$ cat src/rtl/ctrl_pkg.sv
// Shared definitions for the multi-cycle main control unit: opcode values,
// FSM state encoding, ALU operand/operation selects and the packed control vector
// driven onto the datapath.
package ctrl_pkg;

    localparam logic [5:0] OP_RTYPE = 6'h00;
    localparam logic [5:0] OP_LW    = 6'h23;
    localparam logic [5:0] OP_SW    = 6'h2B;
    localparam logic [5:0] OP_BEQ   = 6'h04;
    localparam logic [5:0] OP_J     = 6'h02;
    localparam logic [5:0] OP_ADDI  = 6'h08;

    localparam logic [1:0] ALU_OP_ADD   = 2'b00;
    localparam logic [1:0] ALU_OP_SUB   = 2'b01;
    localparam logic [1:0] ALU_OP_FUNCT = 2'b10;

    localparam logic [1:0] ALUB_REG = 2'b00;
    localparam logic [1:0] ALUB_ONE = 2'b01;
    localparam logic [1:0] ALUB_IMM = 2'b10;

    typedef enum logic [3:0] {
        StFetch,
        StDecode,
        StMemAdr,
        StMemRd,
        StMemWb,
        StMemWr,
        StExec,
        StAluWb,
        StAddiEx,
        StAddiWb,
        StBranch,
        StJump
    } state_e;

    typedef struct packed {
        logic       mem_req;
        logic       mem_write;
        logic       iord;
        logic       ir_write;
        logic       reg_dst;
        logic       mem_to_reg;
        logic       reg_write;
        logic       alu_src_a;
        logic [1:0] alu_src_b;
        logic [1:0] alu_op;
        logic       pc_write;
        logic       branch;
        logic       jump;
        logic       illegal_op;
    } ctrl_t;

    function automatic logic is_legal_op(input logic [5:0] op);
        return (op == OP_RTYPE) || (op == OP_LW) || (op == OP_SW) ||
               (op == OP_BEQ) || (op == OP_J) || (op == OP_ADDI);
    endfunction

endpackage

$ cat src/rtl/ctrl_out_decode.sv
// Combinational decode of the control FSM state into the datapath control vector.
// Ports:
//   state     in   current FSM state
//   opcode    in   IR[31:26], only looked at in DECODE for illegal detection
//   run       in   gates the fetch request in FETCH
//   mem_ready in   qualifies ir_write in FETCH and the SW retire strobe
//   ctrl      out  packed control vector (not reset-gated here)
module ctrl_out_decode
    import ctrl_pkg::*;
(
    input  state_e     state,
    input  logic [5:0] opcode,
    input  logic       run,
    input  logic       mem_ready,
    output ctrl_t      ctrl
);

    always_comb begin
        ctrl = '0;
        unique case (state)
            StFetch: begin
                if (run) begin
                    ctrl.mem_req  = 1'b1;
                    ctrl.ir_write = mem_ready;
                end
            end
            StDecode: begin
                // ALU precomputes the branch target while the opcode is decoded
                ctrl.alu_src_b  = ALUB_IMM;
                ctrl.illegal_op = !is_legal_op(opcode);
            end
            StMemAdr, StAddiEx: begin
                ctrl.alu_src_a = 1'b1;
                ctrl.alu_src_b = ALUB_IMM;
                ctrl.alu_op    = ALU_OP_ADD;
            end
            StMemRd: begin
                ctrl.mem_req = 1'b1;
                ctrl.iord    = 1'b1;
            end
            StMemWb: begin
                ctrl.reg_write  = 1'b1;
                ctrl.mem_to_reg = 1'b1;
                ctrl.pc_write   = 1'b1;
            end
            StMemWr: begin
                ctrl.mem_req   = 1'b1;
                ctrl.mem_write = 1'b1;
                ctrl.iord      = 1'b1;
                ctrl.pc_write  = mem_ready;
            end
            StExec: begin
                ctrl.alu_src_a = 1'b1;
                ctrl.alu_src_b = ALUB_REG;
                ctrl.alu_op    = ALU_OP_FUNCT;
            end
            StAluWb: begin
                ctrl.reg_write = 1'b1;
                ctrl.reg_dst   = 1'b1;
                ctrl.pc_write  = 1'b1;
            end
            StAddiWb: begin
                ctrl.reg_write = 1'b1;
                ctrl.pc_write  = 1'b1;
            end
            StBranch: begin
                ctrl.alu_src_a = 1'b1;
                ctrl.alu_src_b = ALUB_REG;
                ctrl.alu_op    = ALU_OP_SUB;
                ctrl.branch    = 1'b1;
                ctrl.pc_write  = 1'b1;
            end
            StJump: begin
                ctrl.jump     = 1'b1;
                ctrl.pc_write = 1'b1;
            end
            default: ctrl = '0;
        endcase
    end

endmodule

$ cat src/rtl/multicycle_ctrl.sv
// Multi-cycle main control FSM: sequences each instruction through
// fetch/decode/execute/memory/writeback, drives datapath selects, issues one
// pc_write per retired instruction and counts retired instructions.
// Ports:
//   clk, reset (sync, active-low)   run, opcode, mem_ready   (inputs)
//   mem_req, mem_write, iord, ir_write, reg_dst, mem_to_reg, reg_write,
//   alu_src_a, alu_src_b, alu_op, pc_write, branch, jump, illegal_op,
//   instr_count                                              (outputs)
module multicycle_ctrl
    import ctrl_pkg::*;
#(
    parameter int unsigned CNT_W = 32
) (
    input  logic             clk,
    input  logic             reset,
    input  logic             run,
    input  logic [5:0]       opcode,
    input  logic             mem_ready,
    output logic             mem_req,
    output logic             mem_write,
    output logic             iord,
    output logic             ir_write,
    output logic             reg_dst,
    output logic             mem_to_reg,
    output logic             reg_write,
    output logic             alu_src_a,
    output logic [1:0]       alu_src_b,
    output logic [1:0]       alu_op,
    output logic             pc_write,
    output logic             branch,
    output logic             jump,
    output logic             illegal_op,
    output logic [CNT_W-1:0] instr_count
);

    state_e            state_q, state_d;
    logic [CNT_W-1:0]  count_q;
    ctrl_t             ctrl_raw;
    ctrl_t             ctrl_out;

    ctrl_out_decode u_decode (
        .state     (state_q),
        .opcode    (opcode),
        .run       (run),
        .mem_ready (mem_ready),
        .ctrl      (ctrl_raw)
    );

    // Reset forces every strobe low in the same cycle, not just after the edge
    assign ctrl_out = reset ? ctrl_raw : '0;

    always_comb begin
        state_d = state_q;
        unique case (state_q)
            StFetch:  if (run && mem_ready) state_d = StDecode;
            StDecode: begin
                case (opcode)
                    OP_LW, OP_SW: state_d = StMemAdr;
                    OP_RTYPE:     state_d = StExec;
                    OP_BEQ:       state_d = StBranch;
                    OP_J:         state_d = StJump;
                    OP_ADDI:      state_d = StAddiEx;
                    default:      state_d = StFetch;
                endcase
            end
            StMemAdr: state_d = (opcode == OP_SW) ? StMemWr : StMemRd;
            StMemRd:  if (mem_ready) state_d = StMemWb;
            StMemWr:  if (mem_ready) state_d = StFetch;
            StExec:   state_d = StAluWb;
            StAddiEx: state_d = StAddiWb;
            StMemWb, StAluWb, StAddiWb, StBranch, StJump: state_d = StFetch;
            default:  state_d = StFetch;
        endcase
    end

    always_ff @(posedge clk) begin
        if (!reset) begin
            state_q <= StFetch;
            count_q <= '0;
        end else begin
            state_q <= state_d;
            if (ctrl_raw.pc_write) begin
                count_q <= count_q + CNT_W'(1);
            end
        end
    end

    assign mem_req     = ctrl_out.mem_req;
    assign mem_write   = ctrl_out.mem_write;
    assign iord        = ctrl_out.iord;
    assign ir_write    = ctrl_out.ir_write;
    assign reg_dst     = ctrl_out.reg_dst;
    assign mem_to_reg  = ctrl_out.mem_to_reg;
    assign reg_write   = ctrl_out.reg_write;
    assign alu_src_a   = ctrl_out.alu_src_a;
    assign alu_src_b   = ctrl_out.alu_src_b;
    assign alu_op      = ctrl_out.alu_op;
    assign pc_write    = ctrl_out.pc_write;
    assign branch      = ctrl_out.branch;
    assign jump        = ctrl_out.jump;
    assign illegal_op  = ctrl_out.illegal_op;
    assign instr_count = count_q;

endmodule
$ cat config.mk
export PLATFORM = asap7
export DESIGN_NAME = multicycle_ctrl
export DESIGN_NICKNAME = d
export VERILOG_FILES = /design/src/rtl/ctrl_pkg.sv /design/src/rtl/ctrl_out_decode.sv /design/src/rtl/multicycle_ctrl.sv
export SDC_FILE = /design/constraint.sdc
export NUM_CORES = 1
export LEC_CHECK = 0
export ABC_AREA = 0
export BUFFER_PORTS_ARGS = -buffer_cell BUFx2_ASAP7_75t_R
export CAP_MARGIN = 10
export CORE_ASPECT_RATIO = 0.75
export CORE_MARGIN = 1.2
export CORE_UTILIZATION = 56
export CORNER = TC
export DETAILED_ROUTE_END_ITERATION = 10
export PLACE_DENSITY = 0.94
export REMOVE_ABC_BUFFERS = 1
export SLEW_MARGIN = 20
export SYNTH_ARGS = -nofsm -noshare
export SYNTH_HDL_FRONTEND = slang
export SYNTH_SLANG_ARGS = --single-unit
$ cat constraint.sdc
# times in ps, capacitances in fF
create_clock -name clk -period 398 [get_ports clk]
set_clock_uncertainty 10 [all_clocks]
set_input_delay 39.8 -clock clk [delete_from_list [all_inputs] [get_ports clk]]
set_output_delay 39.8 -clock clk [all_outputs]
set_load 5 [all_outputs]
[Yosys cells after proc, flatten, opt, wreduce, memory -nomap -nowiden]
Index checks and enable logic that the tools add are counted.
Cells by class
  add/sub/neg operators: 1
  multipliers: 0
  div/mod/pow operators: 0
  order comparisons: 0
  equality and inequality tests: 19
  shift-type cells: 0
  mux-type cells: 23
  bitwise operators: 0
  reductions and logical operators: 16
Operator list (count)
  $add A32 B1 Y32 const B: 1
  $pmux W4 S7: 1
  $pmux W4 S5: 1
  $eq A4 B3 Y1 const B: 4
  $eq A4 B4 Y1 const B: 4
  $mux W16: 1
  $eq A6 B6 Y1 const B: 2
  $mux W1: 12
  $mux W4: 3
  $eq A4 B2 Y1 const B: 2
  $eq A6 B2 Y1 const B: 1
  $eq A6 B3 Y1 const B: 1
  $eq A6 B4 Y1 const B: 1
  $logic_not A6 Y1: 1
  $ne A2 B2 Y1 const B: 3
  $reduce_or A3 Y1: 2
  $logic_or A1 B1 Y1: 5
  $reduce_or A5 Y1: 1
  $eq A4 B1 Y1 const B: 1
  $logic_not A4 Y1: 1
  $pmux W1 S2: 2
  $pmux W2 S2: 1
  $reduce_or A2 Y1: 2
  $reduce_or A4 Y1: 1
  other kinds (5): 5
Storage, ports and cells
  bits in registers: 36
  bits in latches: 0
  memory bits (writable): 0
  bits in read-only memories: 0
  bits of input ports: 10
  output and inout bits: 48
  logic and storage cells: 61
  memories kept: 0

[Logic depth before layout (Yosys ltp)]
Gate-level depths: netlist of run 1.
  depth in word-level cells: 9
  gate-level depth with buffers: 8

[By module]
A second synthesis of run 1 with hierarchy kept.
Second synthesis, totals
  cells, all modules: 320
  area, all modules: 36.450 um^2
By module, submodules not included
  multicycle_ctrl: instances 1, cells an instance 269, area an instance 31.799 um^2, seq. area each 10.498 um^2
  ctrl_out_decode: instances 1, cells an instance 51, area an instance 4.651 um^2, seq. area each 0.000 um^2

[Least setup slack after synthesis of run 1]
OpenSTA, ideal clock, no wires.
  path kind: reg2reg
  start: register count_q[13], in the netlist instr_count[13]
  end: register count_q[24], in the netlist instr_count[24]
  library setup time: 17.1 ps
  arrival time: 273.4 ps
  required time: 370.9 ps
  setup slack: 97.5 ps
  cell stages (with the launch flop): 7
  cell sequence: DFFHQNx1 > OR4x2 > OR5x1 > BUFx6f > NOR3x1 > AND5x1 > AO21x2
On the way
  cells in the longest elaborated chain, start to end: 1
Ends and longest elaborated chain
  start: declaration: line multicycle_ctrl.sv:37  | logic [CNT_W-1:0] count_q;
  start signal: assignment: line multicycle_ctrl.sv:83  | count_q <= count_q + CNT_W'(1);
  $add A32 B1 Y32: line multicycle_ctrl.sv:83
No other way between the ends.
A chain may end at the register's enable or synchronous reset.

[Worst setup path after layout of run 1]
  start: register state_q[0]
  end: output pc_write
On the way
  cells in the longest elaborated chain, start to end: 4
Ends and longest elaborated chain
  start: declaration: line multicycle_ctrl.sv:36  | state_e state_q, state_d;
  start signal: assignment: line multicycle_ctrl.sv:78  | state_q <= StFetch;
  start signal: assignment: line multicycle_ctrl.sv:81  | state_q <= state_d;
  $eq A4 B4 Y1 or $eq A4 B3 Y1 (tied branches): line ctrl_out_decode.sv:20  | unique case (state)
  $reduce_or A5 Y1 (no line)
  $pmux W1 S2 *: line ctrl_out_decode.sv:20
  $mux W16 *: line multicycle_ctrl.sv:50  | assign ctrl_out = reset ? ctrl_raw : '0;
  end: declaration: line multicycle_ctrl.sv:29  | output logic pc_write,
Every way passes the cells marked *; elsewhere a longest branch is shown, timed or not.

==> flow_metrics.env, run 1 <==
export IMPL_drtIter0Drc=114
export IMPL_htree_levels=2
export IMPL_cts_setup_buffers=0
export IMPL_peakVddDrop_uv=2980
export IMPL_crit_type="flop to output pin"
export IMPL_vias=3211
export IMPL_hold_depth=2
export IMPL_final_cell_mix="BUFx2, INVx1, DFFHQNx1"
export IMPL_min_from="reset"
export IMPL_cp_required_ps=348
export IMPL_rr_startpoint="instr_count[13]"
export IMPL_rsz0062_at_grt="false"
export IMPL_setup_viol=0
export IMPL_leakagePower_nw=39.9
export IMPL_r2r_end="instr_count[30]"
export IMPL_portBuffers=56
export IMPL_total_power_w=0.000360
export IMPL_drive_gt1_frac=0.373
export IMPL_dpl_hpwl_um=583
export IMPL_cp_num_buf_inv=2
export IMPL_slew_violations=0
export IMPL_status="finished clean"
export IMPL_path_cells="OR3x1, AO32x1, BUFx3, AND2x2, BUFx2"
export IMPL_first_pass_iters=4
export IMPL_worst_slew_pin_slew_ps=102
export IMPL_syn_inst=331
export IMPL_drc=0
export IMPL_cts_made_buffers=5
export IMPL_yosysWarnings=1
export IMPL_grt_pass1_wl_mm=1.25
export IMPL_timing_hold_ws_ps=14.5
export IMPL_insertion_delay_ps=52
export IMPL_tritoncts="built"
export IMPL_ys_seq_area_frac=0.282
export IMPL_tns_ps=0
export IMPL_cpMaxStageDelayCell="DFFHQNx2"
export IMPL_synth_top_area_frac=0.282
export IMPL_grt_overflow_total=0
export IMPL_grt_max_degree=44
export IMPL_synth_cell_area_um2=37.2
export IMPL_worstRegToRegCells=5
export IMPL_hold_viol=0
export IMPL_vias_per_cell=7.50
export IMPL_root_buffer="BUFx2"
export IMPL_rows=25
export IMPL_avgSynthCellArea_um2=0.112
export IMPL_drt_wirelength_per_cell_um=1.81
export IMPL_core_region_area_um2=63.1
export IMPL_synth_seq_cells=36
export IMPL_r2r_slack_ps=61
export IMPL_hold_end="instr_count[2]"
export IMPL_gr_usage_all_layers=0.0827
export IMPL_routed_wl_um=775
export IMPL_startpoint_type="flop"
export IMPL_final_common_cell="BUFx2"
export IMPL_area_growth_pct=13.2
export IMPL_synth_area_leaders="DFFHQNx1, AND2x2, AO21x1"
export IMPL_fin_crit_sh=0.949
export IMPL_slew_limit_headroom=0.681
export IMPL_endpoint_kind="output pin"
export IMPL_clock_sinks=36
export IMPL_ant_nets=0
export IMPL_die_h_um=9.46
export IMPL_die_x_um=11.8
export IMPL_worstPathArrival_ps=328
export IMPL_crit_start="state_q[0]"
export IMPL_maxCapViolCount=0
export IMPL_initial_core_util=0.591
export IMPL_crit_family="flip-flops"
export IMPL_nets=387
export IMPL_p_per_area_nw_per_um2=8540
export IMPL_fmax_ghz=2.65
export IMPL_stdcell_area_um2=42.2
export IMPL_path_clk_slew_ps=31
export IMPL_synth_cell_type_count=34
export IMPL_fin_crit_ps=378
export IMPL_die_area_um2=112
export IMPL_antenna_cells=0
export IMPL_place_congestion=0.583
export IMPL_cp_max_fo=32
export IMPL_max_stage_delay_ps=91
export IMPL_grt_pass1_vias=2868
export IMPL_placed_area_um2=41.5
export IMPL_pin_count=58
export IMPL_clockBufferDepth=2
export IMPL_yosys_area_top_type="DFFHQNx1"
export IMPL_hp_class="input pin to flop"
==> registers in the layout, summed over array words and instances (netlist names) <==
signal / flops
instr_count: 32
state_q: 4
==> routing by layer <==
layer / vias to the layer above / global-route usage / routed length, µm
M1: 1268 / - / -
M2: 1646 / 0.201 / 299
M4: 38 / 0.0344 / 104
M5: 0 / 0.0223 / 27
M6: 0 / 0 / 0
M7: - / 0 / 0
M3: 259 / 0.147 / 344
==> final cells by class <==
cell class | instances | area (µm²)
clock buffers | 8 | 0.627
fillers | 360 | 20.9
inverters | 49 | 2.16
multi-input cells | 222 | 22.7
flip-flops and latches | 36 | 10.5
well taps | 50 | 1.46
tie cells | 1 | 0.0437
repair buffers | 62 | 4.61
==> worst max-delay path by stage <==
stage,to,slack (ps),depth (start not counted)
6_report,pc_write,20,5
5_1_grt,pc_write,9,5
4_1_cts,pc_write,14,5
3_5_place_dp,instr_count[16],69,6
3_3_place_gp,instr_count[24],73,5
2_1_floorplan,instr_count[16],29,5
==> where the power goes <==
part	internal [W]	leakage, nW	switching, W	total (W)
clock network	0.0000222	0.614	0.0000350	0.0000572
logic	0.0000712	31.4	0.000105	0.000176
registers	0.000118	7.95	0.00000849	0.000126
==> cell usage after synthesis <==
cell	n
OR5x1	5
OA211x2	6
TIELOx1	1
INVx1	48
OR4x2	4
AO221x1	2
NOR3x1	3
OR3x1	24
DFFHQNx1	36
BUFx3	3
AOI22x1	1
OA31x2	5
OA21x2	11
AOI221x1	1
AO22x1	1
NAND3x1	1
AO21x1	27
OR4x1	18
NAND2x1	7
AND5x1	18
XOR2x2	1
NOR2x1	15
AND3x1	16
AND4x1	7
OAI22x1	1
BUFx2	19
OR2x2	9
OAI21x1	4
AO32x1	2
INVx2	1
BUFx6f	1
XNOR2x2	3
AO21x2	2
AND2x2	28
==> what timing repair did <==
| action | CTS | global route |
|---|---|---|
| hold buffers | 0 | 0 |
| resized for setup | 0 | 1 |
| setup endpoints to repair | 0 | 1 |
==> metrics by stage <==
stage / cells / setup WS [ps] / utilization
global placement: 420 / 73.4 / 0.658
floorplan: 308 / 28.8 / -
CTS: 428 / 14.2 / 0.668
finish: 428 / 20.3 / 0.668
detailed placement: 420 / 68.7 / 0.658
global route: 428 / 9.34 / 0.668
==> logic make-up after synthesis <==
family | synth area share
AND/OR/NAND/NOR | 0.403
buffers and inverters | 0.106
AO/OA/AOI/OAI | 0.191
flip-flops | 0.282
XOR/XNOR | 0.0172
other | 0.00117
Power figures use the tool's default switching activity.
==> run 2: changes to the inputs <==
Settings changed: CORE_UTILIZATION 56 to 51, PLACE_DENSITY 0.94 to 0.88.
==> flow_metrics.env, run 2 (same netlist as run 1, synthesis figures left out) <==
export IMPL_setup_viol=0
export IMPL_worstRegToRegCells=5
export IMPL_hold_depth=2
export IMPL_startpoint_type="flop"
export IMPL_grt_pass1_wl_mm=1.31
export IMPL_place_congestion=0.559
export IMPL_pwr_share_seq=0.352
export IMPL_hold_viol=0
export IMPL_core_region_area_um2=68.6
export IMPL_stdcell_area_um2=42.2
export IMPL_cts_setup_buffers=0
export IMPL_worstPathArrival_ps=343
export IMPL_crit_family="flip-flops"
export IMPL_area_growth_pct=13.2
export IMPL_dpl_hpwl_um=617
export IMPL_tns_ps=0
export IMPL_pre_cts_ws_ps=69.4
export IMPL_final_common_cell="BUFx2"
export IMPL_fin_crit_ps=393
export IMPL_cp_num_buf_inv=3
export IMPL_pwr_share_comb=0.489
export IMPL_grt_max_degree=42
export IMPL_internal_power_w=0.000212
export IMPL_cts_made_buffers=5
export IMPL_pin_count=58
export IMPL_maxCapViolCount=0
export IMPL_initial_core_util=0.543
export IMPL_rsz0062_at_grt="false"
export IMPL_cp_depth=6
export IMPL_clock_power_share=0.159
export IMPL_grt_overflow_total=0
export IMPL_tritoncts="built"
export IMPL_vias_per_cell=7.56
export IMPL_hold_end="instr_count[4]"
export IMPL_worst_slew_pin_slew_ps=98.6
export IMPL_clockBufferDepth=2
export IMPL_drive_gt1_frac=0.369
export IMPL_slew_limit_headroom=0.692
export IMPL_fmax_ghz=2.54
export IMPL_max_stage_delay_ps=87
export IMPL_peakVddDrop_uv=3040
export IMPL_drtIter0Drc=118
export IMPL_min_from="reset"
export IMPL_path_cells="INVx2, NOR2x1, AO32x1, BUFx6f, AND2x2, BUFx2"
export IMPL_status="finished clean"
export IMPL_r2r_end="instr_count[24]"
export IMPL_root_buffer="BUFx2"
export IMPL_fillers=385
export IMPL_cpMaxStageDelayCell="DFFHQNx1"
export IMPL_p_per_area_nw_per_um2=8620
export IMPL_portBuffers=56
export IMPL_routed_wl_um=813
export IMPL_htree_levels=2
export IMPL_die_x_um=12.3
export IMPL_die_area_um2=120
export IMPL_drc=0
export IMPL_first_pass_iters=4
export IMPL_p_sw_frac=0.417
export IMPL_hp_class="input pin to flop"
export IMPL_drt_wirelength_per_cell_um=1.90
export IMPL_largest_reg_flops=32
export IMPL_nets=386
export IMPL_power_switching_w=0.000152
export IMPL_r2r_slack_ps=60
export IMPL_final_cell_mix="BUFx2, INVx1, DFFHQNx1"
export IMPL_rr_startpoint="instr_count[13]"
export IMPL_cts_hold_buffers_added=0
export IMPL_vias=3245
export IMPL_grt_pass1_vias=2897
export IMPL_cts_resized=0
export IMPL_die_h_um=9.80
export IMPL_insertion_delay_ps=53
export IMPL_gr_usage_all_layers=0.0801
export IMPL_leakagePower_nw=39.8
export IMPL_rows=26
export IMPL_endpoint_kind="output pin"
export IMPL_regArea_um2=10.5
export IMPL_path_clk_slew_ps=36
export IMPL_fin_ws_ps=4.96
export IMPL_fin_crit_sh=0.988
export IMPL_crit_type="flop to output pin"
export IMPL_cp_max_fo=32
export IMPL_slew_violations=0
export IMPL_clock_sinks=36
export IMPL_placed_area_um2=41.5
export IMPL_ant_nets=0
export IMPL_multi_input_area_um2=22.7
export IMPL_antenna_cells=0
export IMPL_cp_required_ps=348
[run 2: cell types whose count changed in the layout (fill, tap and decap cells not counted), sizes merged]
cell / change
BUF: -1
[run 2: layout make-up]
type | count | area share
sequential | 36 | 0.249
tap | 52 | 0.0360
inverter | 49 | 0.0512
timing repair buffer | 61 | 0.109
multi-input combinational | 222 | 0.539
tie | 1 | 0.00104
clock buffer | 8 | 0.0149
[run 2: worst max-delay path by stage]
| stage | start | to | slack [ps] |
|---|---|---|---|
| 2_1_floorplan | state_q[1] | instr_count[16] | 29 |
| 3_3_place_gp | instr_count[13] | instr_count[24] | 75 |
| 3_5_place_dp | instr_count[13] | instr_count[24] | 69 |
| 4_1_cts | state_q[2] | pc_write | 14 |
| 5_1_grt | state_q[2] | pc_write | 1 |
| 6_report | state_q[2] | pc_write | 5 |
[run 2: metal layers]
layer | track usage | up-vias | wire (µm)
M4 | 0.0355 | 33 | 117
M5 | 0.0167 | 0 | 23
M6 | 0 | 0 | 0
M1 | - | 1266 | -
M3 | 0.136 | 280 | 353
M7 | 0 | - | 0
M2 | 0.204 | 1666 | 318
[run 2: stage by stage]
step                hold slack [ps]  power, W  utilization  cells
CTS                            15.3  0.000361        0.615    429
global route                   15.5  0.000373        0.615    429
global placement               61.4  0.000307        0.605    421
floorplan                      31.7  0.000267            -    308
detailed placement             62.5  0.000309        0.605    421
finish                         16.5  0.000364        0.615    429
[run 2: power groups by stage]
stage                     Clock [W]  Combinational (W)  Sequential, W
after global placement            0           0.000174       0.000132
final                     0.0000578           0.000178       0.000128
after global routing      0.0000595           0.000186       0.000128
after floorplan                   0           0.000129       0.000138
after CTS                 0.0000570           0.000176       0.000128
after detailed placement          0           0.000176       0.000132
==> run 3: changes to the inputs <==
Settings changed: ABC_AREA 0 to unset, SYNTH_HIERARCHICAL set to 1, SYNTH_MINIMUM_KEEP_SIZE set to 0.
==> flow_metrics.env, run 3 <==
export IMPL_slew_violations=0
export IMPL_hp_class="input pin to flop"
export IMPL_pin_count=58
export IMPL_final_core_util=0.622
export IMPL_hold_viol=0
export IMPL_rows=26
export IMPL_vias=2838
export IMPL_fin_crit_ps=377
export IMPL_place_congestion=0.562
export IMPL_final_cell_mix="BUFx2, INVx1, AND2x2"
export IMPL_drtIter0Drc=109
export IMPL_fin_crit_sh=0.946
export IMPL_portBuffers=56
export IMPL_ant_nets=0
export IMPL_synthAdderAreaFrac=0.00360
export IMPL_yosys_area_share_simple=0.403
export IMPL_core_region_area_um2=67.9
export IMPL_cp_num_buf_inv=3
export IMPL_htree_levels=2
export IMPL_root_buffer="BUFx2"
export IMPL_worstPathArrival_ps=408
export IMPL_leakagePower_nw=43.7
export IMPL_crit_family="simple AND/OR/NAND/NOR gates"
export IMPL_p_per_area_nw_per_um2=8300
export IMPL_drive_gt1_frac=0.464
export IMPL_worst_slew_pin_slew_ps=174
export IMPL_ys_seq_area_frac=0.288
export IMPL_synth_compound_area_frac=0.106
export IMPL_slew_limit_headroom=0.457
export IMPL_synth_top_area_frac=0.288
export IMPL_peakVddDrop_uv=2760
export IMPL_cts_made_buffers=5
export IMPL_timing_hold_ws_ps=29.5
export IMPL_grt_pass1_wl_mm=1.16
export IMPL_cts_resized=0
export IMPL_cp_required_ps=430
export IMPL_regArea_um2=10.5
export IMPL_drc=0
export IMPL_status="finished clean"
export IMPL_endpoint_kind="flop"
export IMPL_grt_max_degree=54
export IMPL_cts_setup_buffers=0
export IMPL_vias_per_cell=6.62
export IMPL_synth_area_leaders="DFFHQNx1, AND2x2, XNOR2x2"
export IMPL_fmax_ghz=2.66
export IMPL_insertion_delay_ps=53
export IMPL_die_h_um=9.72
export IMPL_setup_viol=0
export IMPL_synth_async_reset_ratio=0
export IMPL_busiest_layer="M2"
export IMPL_yosys_area_top_type="DFFHQNx1"
export IMPL_rsz0062_at_grt="false"
export IMPL_synth_cell_area_um2=36.5
export IMPL_avgSynthCellArea_um2=0.114
export IMPL_syn_inst=320
export IMPL_gr_usage_all_layers=0.0715
export IMPL_path_cells="INVx1, INVx2, OA211x2, AO21x1, OA21x2, INVx1, OR4x1, OR4x1, XNOR2x2, AND2x2"
export IMPL_drt_wirelength_per_cell_um=1.62
export IMPL_maxCapViolCount=0
export IMPL_grtUsagem4=0.0247
export IMPL_fillers=357
export IMPL_nets=386
export IMPL_synth_most_common_cell="INVx1"
export IMPL_cpMaxStageDelayCell="OR4x1"
export IMPL_clockBufferDepth=2
export IMPL_die_x_um=12.2
export IMPL_cts_hold_buffers_added=0
export IMPL_use_m2=0.171
export IMPL_synth_cell_type_count=35
export IMPL_crit_type="flop to flop"
export IMPL_initial_core_util=0.537
export IMPL_synth_top_flop_cell="DFFHQNx1"
export IMPL_final_common_cell="BUFx2"
export IMPL_multi_input_area_um2=22.1
export IMPL_startpoint_type="flop"
export IMPL_cp_max_fo=11
export IMPL_grt_util_m3=0.127
export IMPL_die_area_um2=118
export IMPL_synth_xor_area_frac=0.0936
export IMPL_grt_overflow_total=0
export IMPL_synth_seq_cells=36
export IMPL_synth_comb_area_leader="simple AND/OR/NAND/NOR gates"
export IMPL_grt_pass1_vias=2586
export IMPL_path_clk_slew_ps=32
export IMPL_routed_wl_um=696
export IMPL_max_stage_delay_ps=69
export IMPL_yosysWarnings=33
export IMPL_first_pass_iters=4
export IMPL_largest_reg_flops=32
export IMPL_dpl_hpwl_um=550
export IMPL_tritoncts="built"
export IMPL_clock_sinks=36
export IMPL_area_growth_pct=15.8
export IMPL_antenna_cells=0
export IMPL_synth_common_cells="INVx1, AND2x2, DFFHQNx1, OR3x1, AND3x1"
-- run 3: cell count changes after synthesis, moves of 4 or more --
cell / previous run / this run
BUFx2: 19 / 12
OR5x1: 5 / 12
XNOR2x2: 3 / 17
AO21x1: 27 / 12
AND2x2: 28 / 47
OA21x2: 11 / 7
AND5x1: 18 / 2
OA31x2: 5 / 1
AND3x1: 16 / 20
OR4x2: 4 / 0
NOR2x1: 15 / 5
-- run 3: kinds of logic after synthesis --
group	after synthesis
simple gates	156
buf+inv	69
compound gates	36
flops	36
xor+xnor	21
fa+ha+maj	1
other cells	1
-- run 3: path summary, 6_finish.rpt --
kind	startpoint	end	slack, ps	cells past startpoint
worst max register to register	state_q[1]	instr_count[12]	21	10
worst min register to register	instr_count[31]	instr_count[31]	61	3
worst min-delay path	opcode[2]	state_q[2]	30	4
worst max-delay path	state_q[1]	instr_count[12]	21	10
-- run 3: per-layer routing --
layer,wire length (µm),share of wire
M5,31,0.045
M6,0,0
M2,283,0.41
M4,63,0.091
M7,0,0
M3,316,0.45
-- run 3: power by group --
group / leakage (nW) / internal, W / switching (W)
Combinational: 35.0 / 0.0000814 / 0.0000867
Clock: 0.793 / 0.0000267 / 0.0000355
Sequential: 7.89 / 0.000116 / 0.00000406
Total: 43.7 / 0.000224 / 0.000126
-- run 3: worst min-delay path, stage by stage --
cell and delay [ps]:
BUFx2 18, INVx1 10, AO221x1 25, AND3x1 16
-- run 3: layout make-up --
class / instances / share of cell area
Tie cell: 1 / 0.00104
Sequential cell: 36 / 0.249
Clock inverter: 1 / 0.00173
Clock buffer: 7 / 0.0152
Multi-Input combinational cell: 214 / 0.524
Inverter: 52 / 0.0560
Tap cell: 52 / 0.0359
Timing Repair Buffer: 66 / 0.117
-- run 3: through the flow --
step | total power, W | TNS (ps) | cells | setup slack (ps) | instance area, µm²
final | 0.000350 | 0 | 429 | 21.4 | 42.2
after global placement | 0.000290 | 0 | 421 | 29.4 | 41.5
after global routing | 0.000363 | 0 | 429 | 12.1 | 42.2
after detailed placement | 0.000292 | 0 | 421 | 23.9 | 41.5
after floorplan | 0.000257 | -256 | 303 | -23.4 | 35.0
after CTS | 0.000351 | 0 | 429 | 24.7 | 42.2
